--- config.mk ---
export PLATFORM = ihp-sg13g2
export DESIGN_NAME = regfile_write_arbiter_flat
export DESIGN_NICKNAME = d
export VERILOG_FILES = /design/src/rtl/regfile_write_arbiter_if.sv /design/src/rtl/regfile_write_arbiter.sv /design/src/flat_wrapper.sv
export SDC_FILE = /design/constraint.sdc
export NUM_CORES = 1
export LEC_CHECK = 0
export BUFFER_PORTS_ARGS = -buffer_cell sg13g2_buf_1
export CAP_MARGIN = 20
export CORE_UTILIZATION = 45
export CTS_BUF_LIST = sg13g2_buf_2
export DETAILED_ROUTE_END_ITERATION = 8
export PLACE_DENSITY = 0.75
export REMOVE_ABC_BUFFERS = 1
export SKIP_CTS_REPAIR_TIMING = 1
export SKIP_LAST_GASP = 1
export SYNTH_ARGS = -nofsm -noshare
export SYNTH_HDL_FRONTEND = slang
export SYNTH_SLANG_ARGS = --single-unit
--- constraint.sdc ---
create_clock -name clk_i -period 4.5 [get_ports clk_i]
set_input_delay 0.675 -clock clk_i [delete_from_list [all_inputs] [get_ports clk_i]]
set_output_delay 0.675 -clock clk_i [all_outputs]
set_load 0.005 [all_outputs]
--- src/rtl/regfile_write_arbiter_if.sv ---
// regfile_write_arbiter_if: writeback requesters, register-file write port and hazard scoreboard signals
interface regfile_write_arbiter_if #(
    parameter int DATA_W = 32,
    parameter int ADDR_W = 5
);
    logic              a_valid;
    logic              a_ready;
    logic [ADDR_W-1:0] a_addr;
    logic [DATA_W-1:0] a_data;
    logic              b_valid;
    logic              b_ready;
    logic [ADDR_W-1:0] b_addr;
    logic [DATA_W-1:0] b_data;
    logic              rf_we;
    logic [ADDR_W-1:0] rf_waddr;
    logic [DATA_W-1:0] rf_wdata;
    logic              issue_valid;
    logic [ADDR_W-1:0] issue_rd;
    logic [ADDR_W-1:0] rs1_addr;
    logic [ADDR_W-1:0] rs2_addr;
    logic              rs1_busy;
    logic              rs2_busy;
    logic [ADDR_W:0]   pending_cnt;

    modport master (
        output a_valid, a_addr, a_data, b_valid, b_addr, b_data,
        output issue_valid, issue_rd, rs1_addr, rs2_addr,
        input  a_ready, b_ready, rf_we, rf_waddr, rf_wdata,
        input  rs1_busy, rs2_busy, pending_cnt
    );

    modport slave (
        input  a_valid, a_addr, a_data, b_valid, b_addr, b_data,
        input  issue_valid, issue_rd, rs1_addr, rs2_addr,
        output a_ready, b_ready, rf_we, rf_waddr, rf_wdata,
        output rs1_busy, rs2_busy, pending_cnt
    );
endinterface

--- src/rtl/regfile_write_arbiter.sv ---
// regfile_write_arbiter: arbitrates two writeback sources onto one register-file write port and tracks busy registers
module regfile_write_arbiter #(
    parameter int DATA_W     = 32,
    parameter int ADDR_W     = 5,
    parameter int NREG       = 32,
    parameter bit FIXED_PRIO = 1'b0
) (
    input logic                    clk_i,
    input logic                    reset_ni,
    regfile_write_arbiter_if.slave bus
);
    localparam logic [NREG-1:0] ONE = NREG'(1);

    typedef enum logic {GNT_A, GNT_B} grant_e;

    grant_e            last_q, last_d;
    logic              grant_a, grant_b, xfer;
    logic [ADDR_W-1:0] sel_addr;
    logic [DATA_W-1:0] sel_data;
    logic              rf_we_q, rf_we_d;
    logic [ADDR_W-1:0] rf_waddr_q, rf_waddr_d;
    logic [DATA_W-1:0] rf_wdata_q, rf_wdata_d;
    logic [NREG-1:0]   busy_q, busy_d, set_vec, clr_vec;
    logic              set_eff, clr_eff;
    logic [ADDR_W:0]   pending_q, pending_d;

    // Grant: a lone requester always wins; on contention A wins unless round-robin says B is due
    always_comb begin
        grant_a  = bus.a_valid && (!bus.b_valid || FIXED_PRIO || last_q == GNT_B);
        grant_b  = bus.b_valid && !grant_a;
        xfer     = grant_a || grant_b;
        sel_addr = grant_a ? bus.a_addr : bus.b_addr;
        sel_data = grant_a ? bus.a_data : bus.b_data;
        last_d   = grant_a ? GNT_A : grant_b ? GNT_B : last_q;
    end

    // Write stage: x0 writes are accepted but never reach the register file; idle cycles hold address/data
    always_comb begin
        rf_we_d    = xfer && sel_addr != '0;
        rf_waddr_d = xfer ? sel_addr : rf_waddr_q;
        rf_wdata_d = xfer ? sel_data : rf_wdata_q;
    end

    // Scoreboard: clear on the edge the register file stores the data, set on issue; set overrides clear
    always_comb begin
        set_vec   = (bus.issue_valid && bus.issue_rd != '0) ? ONE << bus.issue_rd : '0;
        clr_vec   = rf_we_q ? ONE << rf_waddr_q : '0;
        busy_d    = ((busy_q & ~clr_vec) | set_vec) & ~ONE;
        set_eff   = |(set_vec & ~busy_q);
        clr_eff   = |(clr_vec & busy_q & ~set_vec);
        pending_d = pending_q + {{ADDR_W{1'b0}}, set_eff} - {{ADDR_W{1'b0}}, clr_eff};
    end

    // State registers; reset drops any in-flight write and forgets all pending writers
    always_ff @(posedge clk_i or negedge reset_ni) begin
        if (!reset_ni) begin
            last_q     <= GNT_B;
            rf_we_q    <= 1'b0;
            rf_waddr_q <= '0;
            rf_wdata_q <= '0;
            busy_q     <= '0;
            pending_q  <= '0;
        end else begin
            last_q     <= last_d;
            rf_we_q    <= rf_we_d;
            rf_waddr_q <= rf_waddr_d;
            rf_wdata_q <= rf_wdata_d;
            busy_q     <= busy_d;
            pending_q  <= pending_d;
        end
    end

    assign bus.a_ready     = grant_a;
    assign bus.b_ready     = grant_b;
    assign bus.rf_we       = rf_we_q;
    assign bus.rf_waddr    = rf_waddr_q;
    assign bus.rf_wdata    = rf_wdata_q;
    assign bus.rs1_busy    = busy_q[bus.rs1_addr];
    assign bus.rs2_busy    = busy_q[bus.rs2_addr];
    assign bus.pending_cnt = pending_q;
endmodule
--- src/flat_wrapper.sv ---
// flat-port wrapper written by rule: the top's interface ports become plain ports
module regfile_write_arbiter_flat 
#(
    parameter int DATA_W     = 32,
    parameter int ADDR_W     = 5,
    parameter int NREG       = 32,
    parameter bit FIXED_PRIO = 1'b0
)
  (clk_i, reset_ni, bus_a_valid, bus_a_addr, bus_a_data, bus_b_valid, bus_b_addr, bus_b_data, bus_issue_valid, bus_issue_rd, bus_rs1_addr, bus_rs2_addr, bus_a_ready, bus_b_ready, bus_rf_we, bus_rf_waddr, bus_rf_wdata, bus_rs1_busy, bus_rs2_busy, bus_pending_cnt);
  regfile_write_arbiter_if #(.DATA_W(DATA_W), .ADDR_W(ADDR_W)) bus_i ();
  input logic clk_i;
  input logic reset_ni;
  input wire logic [$bits(bus_i.a_valid)-1:0] bus_a_valid;
  input wire logic [$bits(bus_i.a_addr)-1:0] bus_a_addr;
  input wire logic [$bits(bus_i.a_data)-1:0] bus_a_data;
  input wire logic [$bits(bus_i.b_valid)-1:0] bus_b_valid;
  input wire logic [$bits(bus_i.b_addr)-1:0] bus_b_addr;
  input wire logic [$bits(bus_i.b_data)-1:0] bus_b_data;
  input wire logic [$bits(bus_i.issue_valid)-1:0] bus_issue_valid;
  input wire logic [$bits(bus_i.issue_rd)-1:0] bus_issue_rd;
  input wire logic [$bits(bus_i.rs1_addr)-1:0] bus_rs1_addr;
  input wire logic [$bits(bus_i.rs2_addr)-1:0] bus_rs2_addr;
  output wire logic [$bits(bus_i.a_ready)-1:0] bus_a_ready;
  output wire logic [$bits(bus_i.b_ready)-1:0] bus_b_ready;
  output wire logic [$bits(bus_i.rf_we)-1:0] bus_rf_we;
  output wire logic [$bits(bus_i.rf_waddr)-1:0] bus_rf_waddr;
  output wire logic [$bits(bus_i.rf_wdata)-1:0] bus_rf_wdata;
  output wire logic [$bits(bus_i.rs1_busy)-1:0] bus_rs1_busy;
  output wire logic [$bits(bus_i.rs2_busy)-1:0] bus_rs2_busy;
  output wire logic [$bits(bus_i.pending_cnt)-1:0] bus_pending_cnt;
  assign bus_i.a_valid = bus_a_valid;
  assign bus_i.a_addr = bus_a_addr;
  assign bus_i.a_data = bus_a_data;
  assign bus_i.b_valid = bus_b_valid;
  assign bus_i.b_addr = bus_b_addr;
  assign bus_i.b_data = bus_b_data;
  assign bus_i.issue_valid = bus_issue_valid;
  assign bus_i.issue_rd = bus_issue_rd;
  assign bus_i.rs1_addr = bus_rs1_addr;
  assign bus_i.rs2_addr = bus_rs2_addr;
  assign bus_a_ready = bus_i.a_ready;
  assign bus_b_ready = bus_i.b_ready;
  assign bus_rf_we = bus_i.rf_we;
  assign bus_rf_waddr = bus_i.rf_waddr;
  assign bus_rf_wdata = bus_i.rf_wdata;
  assign bus_rs1_busy = bus_i.rs1_busy;
  assign bus_rs2_busy = bus_i.rs2_busy;
  assign bus_pending_cnt = bus_i.pending_cnt;
  regfile_write_arbiter #(.DATA_W(DATA_W), .ADDR_W(ADDR_W), .NREG(NREG), .FIXED_PRIO(FIXED_PRIO)) u_core (.clk_i(clk_i), .reset_ni(reset_ni), .bus(bus_i));
endmodule
==> results of run 1 <==
==> state kept, by name (all words and copies together), names as in the netlist <==
register                count
u_core.bus.pending_cnt      6
u_core.bus.rf_we            1
u_core.last_q               1
u_core.bus.rf_waddr         5
u_core.busy_q              31
u_core.bus.rf_wdata        32
==> worst max path at each step <==
stage	startpoint	endpoint	slack, ns
6_report	bus_issue_rd[0]	u_core.bus.pending_cnt[3]$_DFF_PN0_	1.96
5_1_grt	bus_issue_rd[0]	u_core.bus.pending_cnt[1]$_DFF_PN0_	1.84
4_1_cts	bus_issue_rd[1]	u_core.bus.pending_cnt[3]$_DFF_PN0_	2.02
3_5_place_dp	bus_issue_rd[0]	u_core.bus.pending_cnt[3]$_DFF_PN0_	1.68
3_3_place_gp	bus_issue_rd[1]	u_core.bus.pending_cnt[4]$_DFF_PN0_	1.72
2_1_floorplan	bus_b_valid	bus_b_ready	2.04
==> layout by cell type (no fill, tap or decap), types with 19 or more instances in the layout <==
cell	n
inv_1	54
o21ai_1	114
nand3_1	33
nor4_1	19
nor2_1	22
dfrbpq_1	76
nand2_1	96
nand4_1	21
a22oi_1	35
buf_1	203
==> routing by layer <==
metal   global-route usage (%)  routed length (um)  up-vias
Metal2                    20.9               10500     2463
Metal1                       -                   -     2725
Metal3                    15.9               11400      232
Metal5                       0                 125        -
Metal4                   0.202                1210       10
==> kinds of logic (layout without fill, tap and decap cells) <==
group | Yosys count | after routing
simple gates | 272 | 272
compound gates | 162 | 162
buf+inv | 105 | 274
flops | 76 | 76
mux | 31 | 31
xor+xnor | 6 | 6
==> area by class of cell <==
cell class | instances | share of cell area [%]
clock inverter | 4 | 0.203
sequential | 76 | 34.7
multi-input combinational | 471 | 47.4
clock buffer | 17 | 1.44
inverter | 50 | 2.54
timing repair buffer | 203 | 13.7
==> through the flow <==
step                      hold WS [ns]  setup WS, ns  util, %  power [mW]
after floorplan                  0.268          2.04        -        1.59
after global placement           0.273          1.72     49.9        1.84
after detailed placement         0.270          1.68     49.9        1.84
after CTS                        0.287          2.02     50.7        2.06
after global routing             0.316          1.84     50.7        2.16
final                            0.284          1.96     50.7        2.05
==> power by group <==
group | switching, mW | internal, mW
sequential | 0.178 | 1.15
combinational | 0.255 | 0.248
clock | 0.143 | 0.0762
total | 0.575 | 1.48
==> qor.yml, run 1 <==
critical_path:
  reg2reg_to: "u_core.bus.pending_cnt[3]$_DFF_PN0_"
  slowest_stage: "nand4_1"
  endpoint_kind: "register"
  path_max_fanout: 8
  slowest_delay_ns: 0.51
  criticalPathCategory: "in -> reg"
  cp-start-kind: "primary input"
  cp.required_ns: 4.68
  critPathArrivalTime_ns: 2.72
  worst-path-stages: 11
  critical-path-top-delay-family: "simple AND/OR/NAND/NOR gates"
  crit_chain: "buf_1, buf_1, buf_1, nor2b_2, nand3_1, nand4_1, nand4_1, nor4_1, nand4_1, mux2_1, xnor2_1"
  regToRegStartpoint: "u_core.bus.rf_waddr[1]$_DFFE_PN0P_"
  reg2reg_depth: 9
  r2r_slack_ns: 2.37
  crit_buf_inv: 3
global_routing:
  antenna_found_initial: 0
  gr-total-overflow: 0
  grt_use_total_pct: 9.13
  grt_pass1_vias: 5422
  grt_pass1_wl_mm: 35.4
  grt_max_degree: 17
min_path:
  worstHoldStart: "u_core.bus.pending_cnt[5]$_DFF_PN0_"
  hold_path_depth: 1
  hold_end: "u_core.bus.pending_cnt[5]$_DFF_PN0_"
  hold_path.class: "reg -> reg"
placed_design:
  place_area_um2: 10600
  globalplace.congestion: 0.605
  dp_hpwl_mm: 18.8
  place_inst: 800
  io_buffers: 141
pwr:
  powerDensity_nw_per_um2: 191
  p_leak_nw: 695
  vdd_drop_max_mv: 2.02
drt:
  drc: 0
  drt_iter0_drc: 460
  vias: 5430
  wl_per_cell_um: 28.2
  ant_nets: 0
  vias_per_cell: 6.61
  routed_wl_mm: 23.2
  drt_first_pass_iters: 4
timing:
  slew_viol_final: 0
  fmax_ghz: 0.394
  setup_viol: 0
  period_share_pct: 56.4
  hold_violations: 0
  worstMarginPinSlew_ns: 0.549
  rsz0062_at_grt: "false"
  fin_crit_ns: 2.54
  max_slew_margin_pct: 78.1
  fin_skew_ns: 0.0123
  drv_fanout: 1
  fin_tns_setup_ns: 0
synth:
  ys_ff_latch: 76
  synth_area_leaders: "dfrbpq_1 (38%), o21ai_1 (11%), nand2_1 (7.1%), mux4_1 (7.0%), a22oi_1 (3.9%)"
  synth-compound-area-share_pct: 15.9
  synthesis.area_um2: 9830
  synth_xor_area_share_pct: 0.886
  yosys.area_share.simple_pct: 25.6
  post_synth.cell_area_avg_um2: 15.1
  ys_dominant_reg_cell: "dfrbpq_1"
  synthCells: 652
  yosysWarnings: 1
  synth_comb_area_leader: "simple AND/OR/NAND/NOR gates"
  synth_area_leader_cell: "dfrbpq_1"
  ys_seq_area_share_pct: 37.9
  netlist.area_leader.share_pct: 37.9
  synthDistinctLibCells: 36
  yosysMostFrequentCell: "o21ai_1"
  ys_top_cells_by_count: "o21ai_1 (114), nand2_1 (96), dfrbpq_1 (76)"
  synthMuxAreaShare_pct: 9.38
finish:
  final_cell_count_no_fill: 821
  multi_input_area_um2: 5090
  post-route-cell-area_um2: 10700
  diodes: 0
  layout-drive-gt1-share_pct: 4.75
  nFillCells: 1257
  area_growth_pct: 9.23
  finalNetCount: 913
  regArea_um2: 3720
die:
  tap_cells: 0
  die_w_um: 183
  initial_utilization_pct: 46.4
  die_area_um2: 33400
  core_um2: 21200
  die-height_um: 183
  ios: 142
  rows: 38
clocking:
  tritoncts: "built"
  cts_inserted_buffers: 17
  htreeDepth: 4
  clockBufferDepth: 2
  cts_root_buffer: "buf_2"
  clock_sink_count: 76
  path_clk_slew_ns: 0.06
  clkLatencyLatePin_ns: 0.31
status:
  violations: "max-fanout violations"
  outcome: "finished with violations"
job:
  cap_violations: 0
Power figures use the tool's default switching activity.
==> run 2: changes to the inputs <==
==> constraint.sdc (replaced) <==
create_clock -name clk_i -period 2.7 [get_ports clk_i]
set_input_delay 0.405 -clock clk_i [delete_from_list [all_inputs] [get_ports clk_i]]
set_output_delay 0.405 -clock clk_i [all_outputs]
set_load 0.005 [all_outputs]
==> run 2 against run 1 <==
Net effect: the run still ends with max-fanout violations unresolved; cell area unchanged; combinational power increased by 64%; clock power increased by 69%; wire length decreased by 1.1%.
==> qor.yml, run 2 (synthesized netlist as in run 1, its figures left out) <==
timing:
  worstMarginPinSlew_ns: 0.329  # -0.220 ns
  period_share_pct: 72.8
  fin_tns_setup_ns: 0  # unchanged
  slew_viol_final: 0  # unchanged
  hold_violations: 0  # unchanged
  drv_fanout: 1  # unchanged
  rsz0062_at_grt: "false"
  fin_skew_ns: 0.0127  # +0.000371 ns
  setup_viol: 0  # unchanged
  fin_crit_ns: 1.97
  fmax_ghz: 0.509
  max_slew_margin_pct: 86.9  # +8.8 points
finish:
  largest_reg_flops: 32  # unchanged
  post-route-cell-area_um2: 10700  # unchanged
  final_cell_mix: "buf_1 (203), o21ai_1 (114), nand2_1 (96)"
  finalNetCount: 913  # unchanged
  mostFrequentLayoutCell: "buf_1"
  layout-drive-gt1-share_pct: 4.75  # unchanged
  nFillCells: 1238  # -1.5%
  fin_util_pct: 50.7  # unchanged
  final_cell_count_no_fill: 821  # unchanged
  diodes: 0  # unchanged
  area_growth_pct: 9.23  # unchanged
drt:
  wl_per_cell_um: 27.9  # -1.1%
  metal3RoutedLength_mm: 11.5  # +0.99%
  wl_metal4_mm: 1.11  # -8.1%
  vias_per_cell: 6.65  # +0.55%
  drt_iter0_drc: 436  # -5.2%
  drc: 0  # unchanged
  vias: 5460  # +0.55%
  wl_metal2_mm: 10.3  # -1.4%
  ant_nets: 0  # unchanged
  routed_wl_mm: 22.9  # -1.1%
  drt_first_pass_iters: 5  # +1
job:
  cap_violations: 0  # unchanged
clocking:
  cts_root_buffer: "buf_2"
  cts_inserted_buffers: 17  # unchanged
  clkLatencyLatePin_ns: 0.32  # about the same
  clock_sink_count: 76  # unchanged
  clockBufferDepth: 2  # unchanged
  path_clk_slew_ns: 0.07  # about the same
  tritoncts: "built"
  htreeDepth: 4  # unchanged
pwr:
  powerDensity_nw_per_um2: 317  # +66%
  vdd_drop_max_mv: 3.09  # +53%
  p_leak_nw: 697  # +0.34%
  power.total_mw: 3.41  # +66%
critical_path:
  reg2reg_depth: 10  # +1
  reg2reg_to: "u_core.bus.pending_cnt[4]$_DFF_PN0_"
  r2r_slack_ns: 0.80  # -1.57 ns
  critPathArrivalTime_ns: 2.17  # -0.55 ns
  endpoint_kind: "register"
  regToRegStartpoint: "u_core.bus.rf_waddr[2]$_DFFE_PN0P_"
  startpoint: "bus_issue_rd[3]"
  cp-start-kind: "primary input"
  criticalPathCategory: "in -> reg"
  path_max_fanout: 8  # unchanged
  cp.required_ns: 2.90  # -1.78 ns
die:
  die_area_um2: 33400  # unchanged
  rows: 38  # unchanged
  tap_cells: 0  # unchanged
  die-height_um: 183  # unchanged
  initial_utilization_pct: 46.4  # unchanged
  core_um2: 21200  # unchanged
  die_w_um: 183  # unchanged
  ios: 142  # unchanged
placed_design:
  dp_hpwl_mm: 18.7  # -0.26%
  place_inst: 800  # unchanged
  globalplace.congestion: 0.600  # -0.84%
  place_area_um2: 10600  # unchanged
  io_buffers: 141  # unchanged
global_routing:
  grt_max_degree: 17  # unchanged
  antenna_found_initial: 0  # unchanged
  gr-total-overflow: 0  # unchanged
  grt_pass1_wl_mm: 35.2  # -0.51%
  grt_use_total_pct: 9.06  # -0.079 points
  grt_pass1_vias: 5404  # -0.33%
status:
  outcome: "finished with violations"
  violations: "max-fanout violations"
min_path:
  worstHoldStart: "bus_a_data[16]"
  hold_path_depth: 3  # +2
  hold_path.class: "in -> reg"
  hold_end: "u_core.bus.rf_wdata[16]$_DFFE_PN0P_"
## run 2: cell counts in the layout (fill, tap and decap cells not counted)
No cell type changed its count.
## run 2: final cells by class
class                   count  area, um2  area share (%)
clock buffers              17        154            1.44
inverters                  50        272            2.54
clock inverters             4       21.8           0.203
multi-input cells         471       5090            47.4
flip-flops and latches     76       3720            34.7
repair buffers            203       1470            13.7
## run 2: critical path, cell delays in order
cell and delay, ns:
buf_1 0.14, buf_1 0.14, nand2_2 0.08, buf_1 0.18
nor4_2 0.08, nor4_2 0.18, nand4_1 0.20, nor4_2 0.25
buf_1 0.18, nand3_1 0.09, mux2_1 0.14, xnor2_1 0.08
## run 2: per-layer routing
| layer | part of all wire, % | global-route usage, % |
|---|---|---|
| Metal4 | 4.8 | 0.0940 |
| Metal3 | 50 | 16.3 |
| Metal2 | 45 | 20.1 |
| Metal5 | 0.026 | 0 |
## run 2: worst max path at each step
stage,to,slack (ns),depth (start not counted)
3_3_place_gp,u_core.bus.pending_cnt[3]$_DFF_PN0_,0.44,10
6_report,u_core.bus.pending_cnt[5]$_DFF_PN0_,0.73,12
5_1_grt,u_core.bus.pending_cnt[5]$_DFF_PN0_,0.63,12
4_1_cts,u_core.bus.pending_cnt[3]$_DFF_PN0_,0.78,10
2_1_floorplan,u_core.bus.rf_wdata[0]$_DFFE_PN0P_,0.76,4
3_5_place_dp,u_core.bus.pending_cnt[5]$_DFF_PN0_,0.44,12
## run 2: where the power goes
group | internal, mW | total (mW) | switching (mW)
registers | 1.92 | 2.21 | 0.288
clock network | 0.127 | 0.370 | 0.243
logic | 0.413 | 0.827 | 0.414
total | 2.46 | 3.41 | 0.945
## run 2: through the flow
step | setup WS, ns | hold slack [ns]
2_1_floorplan | 0.760 | 0.268
3_3_place_gp | 0.439 | 0.270
3_5_place_dp | 0.439 | 0.269
4_1_cts | 0.776 | 0.254
5_1_grt | 0.626 | 0.226
6_report | 0.734 | 0.270
==> run 3: changes to the inputs <==
--- a/config.mk
+++ b/config.mk
@@ -5,6 +5,7 @@
 export SDC_FILE = /design/constraint.sdc
 export NUM_CORES = 1
 export LEC_CHECK = 0
+export ABC_AREA = 1
 export BUFFER_PORTS_ARGS = -buffer_cell sg13g2_buf_1
 export CAP_MARGIN = 20
 export CORE_UTILIZATION = 45
==> constraint.sdc (replaced) <==
create_clock -name clk_i -period 2 [get_ports clk_i]
set_input_delay 0.3 -clock clk_i [delete_from_list [all_inputs] [get_ports clk_i]]
set_output_delay 0.3 -clock clk_i [all_outputs]
set_load 0.005 [all_outputs]
==> run 3 against run 2 <==
Net effect: the flow still finishes with violations (max-fanout violations); count of clock-buffer cells in the layout is the same; sequential power is 29% higher; area after synthesis shrank 5.6%; critical path type is now reg -> reg; setup slack worse by 0.59 ns; combinational power rose by 33%; total power up 30%; non-clock buffer count increased by 24; via count grew 0.38%.
==> qor.yml, run 3 <==
timing:
  setup_viol: 0  # unchanged
  fmax_ghz: 0.540
  period_share_pct: 92.7
  worstMarginPinSlew_ns: 0.249  # -0.0795 ns
  rsz0062_at_grt: "false"
  fin_crit_ns: 1.85
  hold_violations: 0  # unchanged
  drv_fanout: 1  # unchanged
  fin_tns_setup_ns: 0  # unchanged
  hold_slack_ns: 0.154  # -0.116 ns
  slew_viol_final: 0  # unchanged
  postLayoutSetupSlackWorst_ns: 0.147  # -0.588 ns
  max_slew_margin_pct: 90.1  # +3.2 points
  fin_skew_ns: 0.0123  # -0.000318 ns
synth:
  ys_ff_latch: 76  # unchanged
  post_synth.cell_area_avg_um2: 13.1  # -13%
  ys_top_cells_by_count: "nand3_1 (139), nand2_1 (124), dfrbpq_1 (76)"
  yosysWarnings: 1  # unchanged
  ys_seq_area_share_pct: 40.1  # +2.3 points
  synthDistinctLibCells: 31  # -14%
  synth_area_leaders: "dfrbpq_1 (40%), nand3_1 (14%), nand2_1 (9.7%), o21ai_1 (6.4%), nor2_1 (4.1%)"
  synth_area_leader_cell: "dfrbpq_1"
  synthCells: 708  # +8.6%
  synthesis.area_um2: 9270  # -5.6%
  yosysMostFrequentCell: "nand3_1"
  netlist.area_leader.share_pct: 40.1  # +2.3 points
  ys_dominant_reg_cell: "dfrbpq_1"
min_path:
  hold_end: "u_core.bus.rf_wdata[13]$_DFFE_PN0P_"
  hold_path_depth: 3  # unchanged
  worstHoldStart: "bus_b_data[13]"
  hold_path.class: "in -> reg"
critical_path:
  slowest_delay_ns: 0.26  # about the same
  cp.required_ns: 2.20  # -0.70 ns
  critPathArrivalTime_ns: 2.05  # -0.12 ns
  endpoint_kind: "register"
  r2r_slack_ns: 0.15  # -0.65 ns
  reg2reg_to: "u_core.bus.pending_cnt[4]$_DFF_PN0_"
  criticalPathCategory: "reg -> reg"
  slowest_stage: "dfrbpq_1"
  cp_common_cell: "nand2_2"
  cp-start-kind: "register"
  reg2reg_depth: 18  # +8
  path_max_fanout: 7  # -1
  crit_chain: "buf_2, nand3_1, buf_1, nor3_1, nand2_2, nand2_2, nor2_2, nand2_2, nor2_2, nand2_2, nand2_2, xnor2_1, nand2_2, nand2_2, nand3_1, nand2_2, nand2_2, nand2_2"
  regToRegStartpoint: "u_core.bus.rf_waddr[2]$_DFFE_PN0P_"
drt:
  routed_wl_mm: 22.6  # -1.2%
  drt_iter0_drc: 322  # -26%
  vias_per_cell: 5.99  # -9.9%
  vias: 5481  # +0.38%
  ant_nets: 0  # unchanged
  drc: 0  # unchanged
  drt_first_pass_iters: 4  # -1
  wl_per_cell_um: 24.7  # -11%
global_routing:
  grt_pass1_vias: 5625  # +4.1%
  grt_pass1_wl_mm: 35.0  # -0.43%
  grt_max_degree: 17  # unchanged
  gr-total-overflow: 0  # unchanged
  antenna_found_initial: 0  # unchanged
  grt_use_total_pct: 9.67  # +0.61 points
status:
  violations: "max-fanout violations"
  outcome: "finished with violations"
finish:
  finalNetCount: 1007  # +10%
  layout-drive-gt1-share_pct: 8.52  # +3.8 points
  multi_input_area_um2: 4720  # -7.2%
  largest_reg_flops: 32  # unchanged
  mostFrequentLayoutCell: "buf_1"
  area_growth_pct: 14.9
  post-route-cell-area_um2: 10700  # -0.73%
  diodes: 0  # unchanged
  fin_util_pct: 53.3  # +2.6 points
  regArea_um2: 3730  # about the same
  nFillCells: 1224  # -1.1%
  final_cell_count_no_fill: 915  # +11%
  final_cell_mix: "buf_1 (220), nand3_1 (139), nand2_1 (124)"
placed_design:
  place_area_um2: 10400  # -1.1%
  globalplace.congestion: 0.618  # +3.0%
  io_buffers: 141  # unchanged
  place_inst: 893  # +12%
  dp_slack_ns: -0.0635  # -0.503 ns
  dp_hpwl_mm: 19.3  # +2.8%
clocking:
  clockBufferDepth: 2  # unchanged
  htreeDepth: 4  # unchanged
  clkLatencyLatePin_ns: 0.32  # about the same
  clock_sink_count: 76  # unchanged
  cts_inserted_buffers: 17  # unchanged
  path_clk_slew_ns: 0.07  # about the same
  cts_root_buffer: "buf_2"
  tritoncts: "built"
pwr:
  power.total_mw: 4.44  # +30%
  power_switching_mw: 1.25  # +33%
  p_comb_share_pct: 24.7  # +0.4 points
  p_leak_nw: 618  # -11%
  switching_share_pct: 28.3  # +0.54 points
  clkPwrFrac_pct: 11.1  # +0.2 points
  seqPwrFrac_pct: 64.2  # -0.6 points
  power.internal_mw: 3.18  # +29%
  powerDensity_nw_per_um2: 416  # +31%
  vdd_drop_max_mv: 10.0  # +230%
die:
  ios: 142  # unchanged
  tap_cells: 0  # unchanged
  rows: 37  # -2.6%
  die_area_um2: 31900  # -4.6%
  die_w_um: 179  # -2.3%
  initial_utilization_pct: 46.4  # -0.080 points
  core_um2: 20000  # -5.5%
  die-height_um: 179  # -2.3%
job:
  cap_violations: 0  # unchanged
## run 3: cell types whose count changed in the layout (fill, tap and decap cells not counted), moves of 11 or more
cell	delta
a21oi_1	+32
a22oi_1	-29
buf_1	+17
mux2_1	-11
mux4_1	-18
nand2_1	+28
nand2_2	+16
nand3_1	+106
nand4_1	-14
nor2_1	+28
nor2_2	+12
nor4_1	-14
o21ai_1	-49
## run 3: worst max-delay path: cells and delay by family, from the launching register on
kind                      cells  cell delay [ns]
xor gates and xnor gates      1             0.12
buffers and inverters         2             0.28
and+or+nand+nor              15             1.07
DFF                           1             0.26
## run 3: cell families (layout without fill, tap and decap cells)
group           Yosys count  after routing  synth area share [%]
compound gates          112            112                  11.2
xor+xnor                  8              8                  1.25
buf+inv                 104            311                  9.16
flops                    76             76                  40.1
mux                       2              2                 0.391
simple gates            406            406                  37.8
## run 3: worst max path at each step
stage	start	end	slack [ns]	cells after the start
3_3_place_gp	bus_issue_rd[2]	u_core.bus.pending_cnt[4]$_DFF_PN0_	-0.03	17
5_1_grt	u_core.bus.rf_waddr[2]$_DFFE_PN0P_	u_core.bus.pending_cnt[4]$_DFF_PN0_	0.001	18
6_report	u_core.bus.rf_waddr[2]$_DFFE_PN0P_	u_core.bus.pending_cnt[4]$_DFF_PN0_	0.15	18
3_5_place_dp	bus_issue_rd[2]	u_core.bus.pending_cnt[4]$_DFF_PN0_	-0.06	16
2_1_floorplan	bus_b_valid	u_core.bus.rf_wdata[0]$_DFFE_PN0P_	0.03	4
4_1_cts	u_core.bus.rf_waddr[1]$_DFFE_PN0P_	u_core.bus.pending_cnt[4]$_DFF_PN0_	0.12	19
## run 3: power groups by stage
stage	combinational, mW	sequential [mW]	clock, mW
3_3_place_gp	1.08	2.87	0
3_5_place_dp	1.09	2.87	0
6_report	1.10	2.85	0.492
4_1_cts	1.09	2.84	0.513
5_1_grt	1.23	2.88	0.571
2_1_floorplan	0.674	2.78	0
## run 3: final cells by class
| type | count | area share [%] |
|---|---|---|
| clock inverters | 4 | 0.204 |
| clock buffers | 17 | 1.45 |
| inverters | 63 | 3.44 |
| flip-flops and latches | 76 | 35.0 |
| repair buffers | 227 | 15.6 |
| multi-input cells | 528 | 44.3 |
## run 3: metal layers
metal | vias up | GRT usage (%) | routed length [um]
Metal1 | 2834 | - | -
Metal4 | 4 | 0 | 988
Metal3 | 177 | 18.0 | 11900
Metal2 | 2466 | 20.8 | 9720
Metal5 | - | 0 | 42
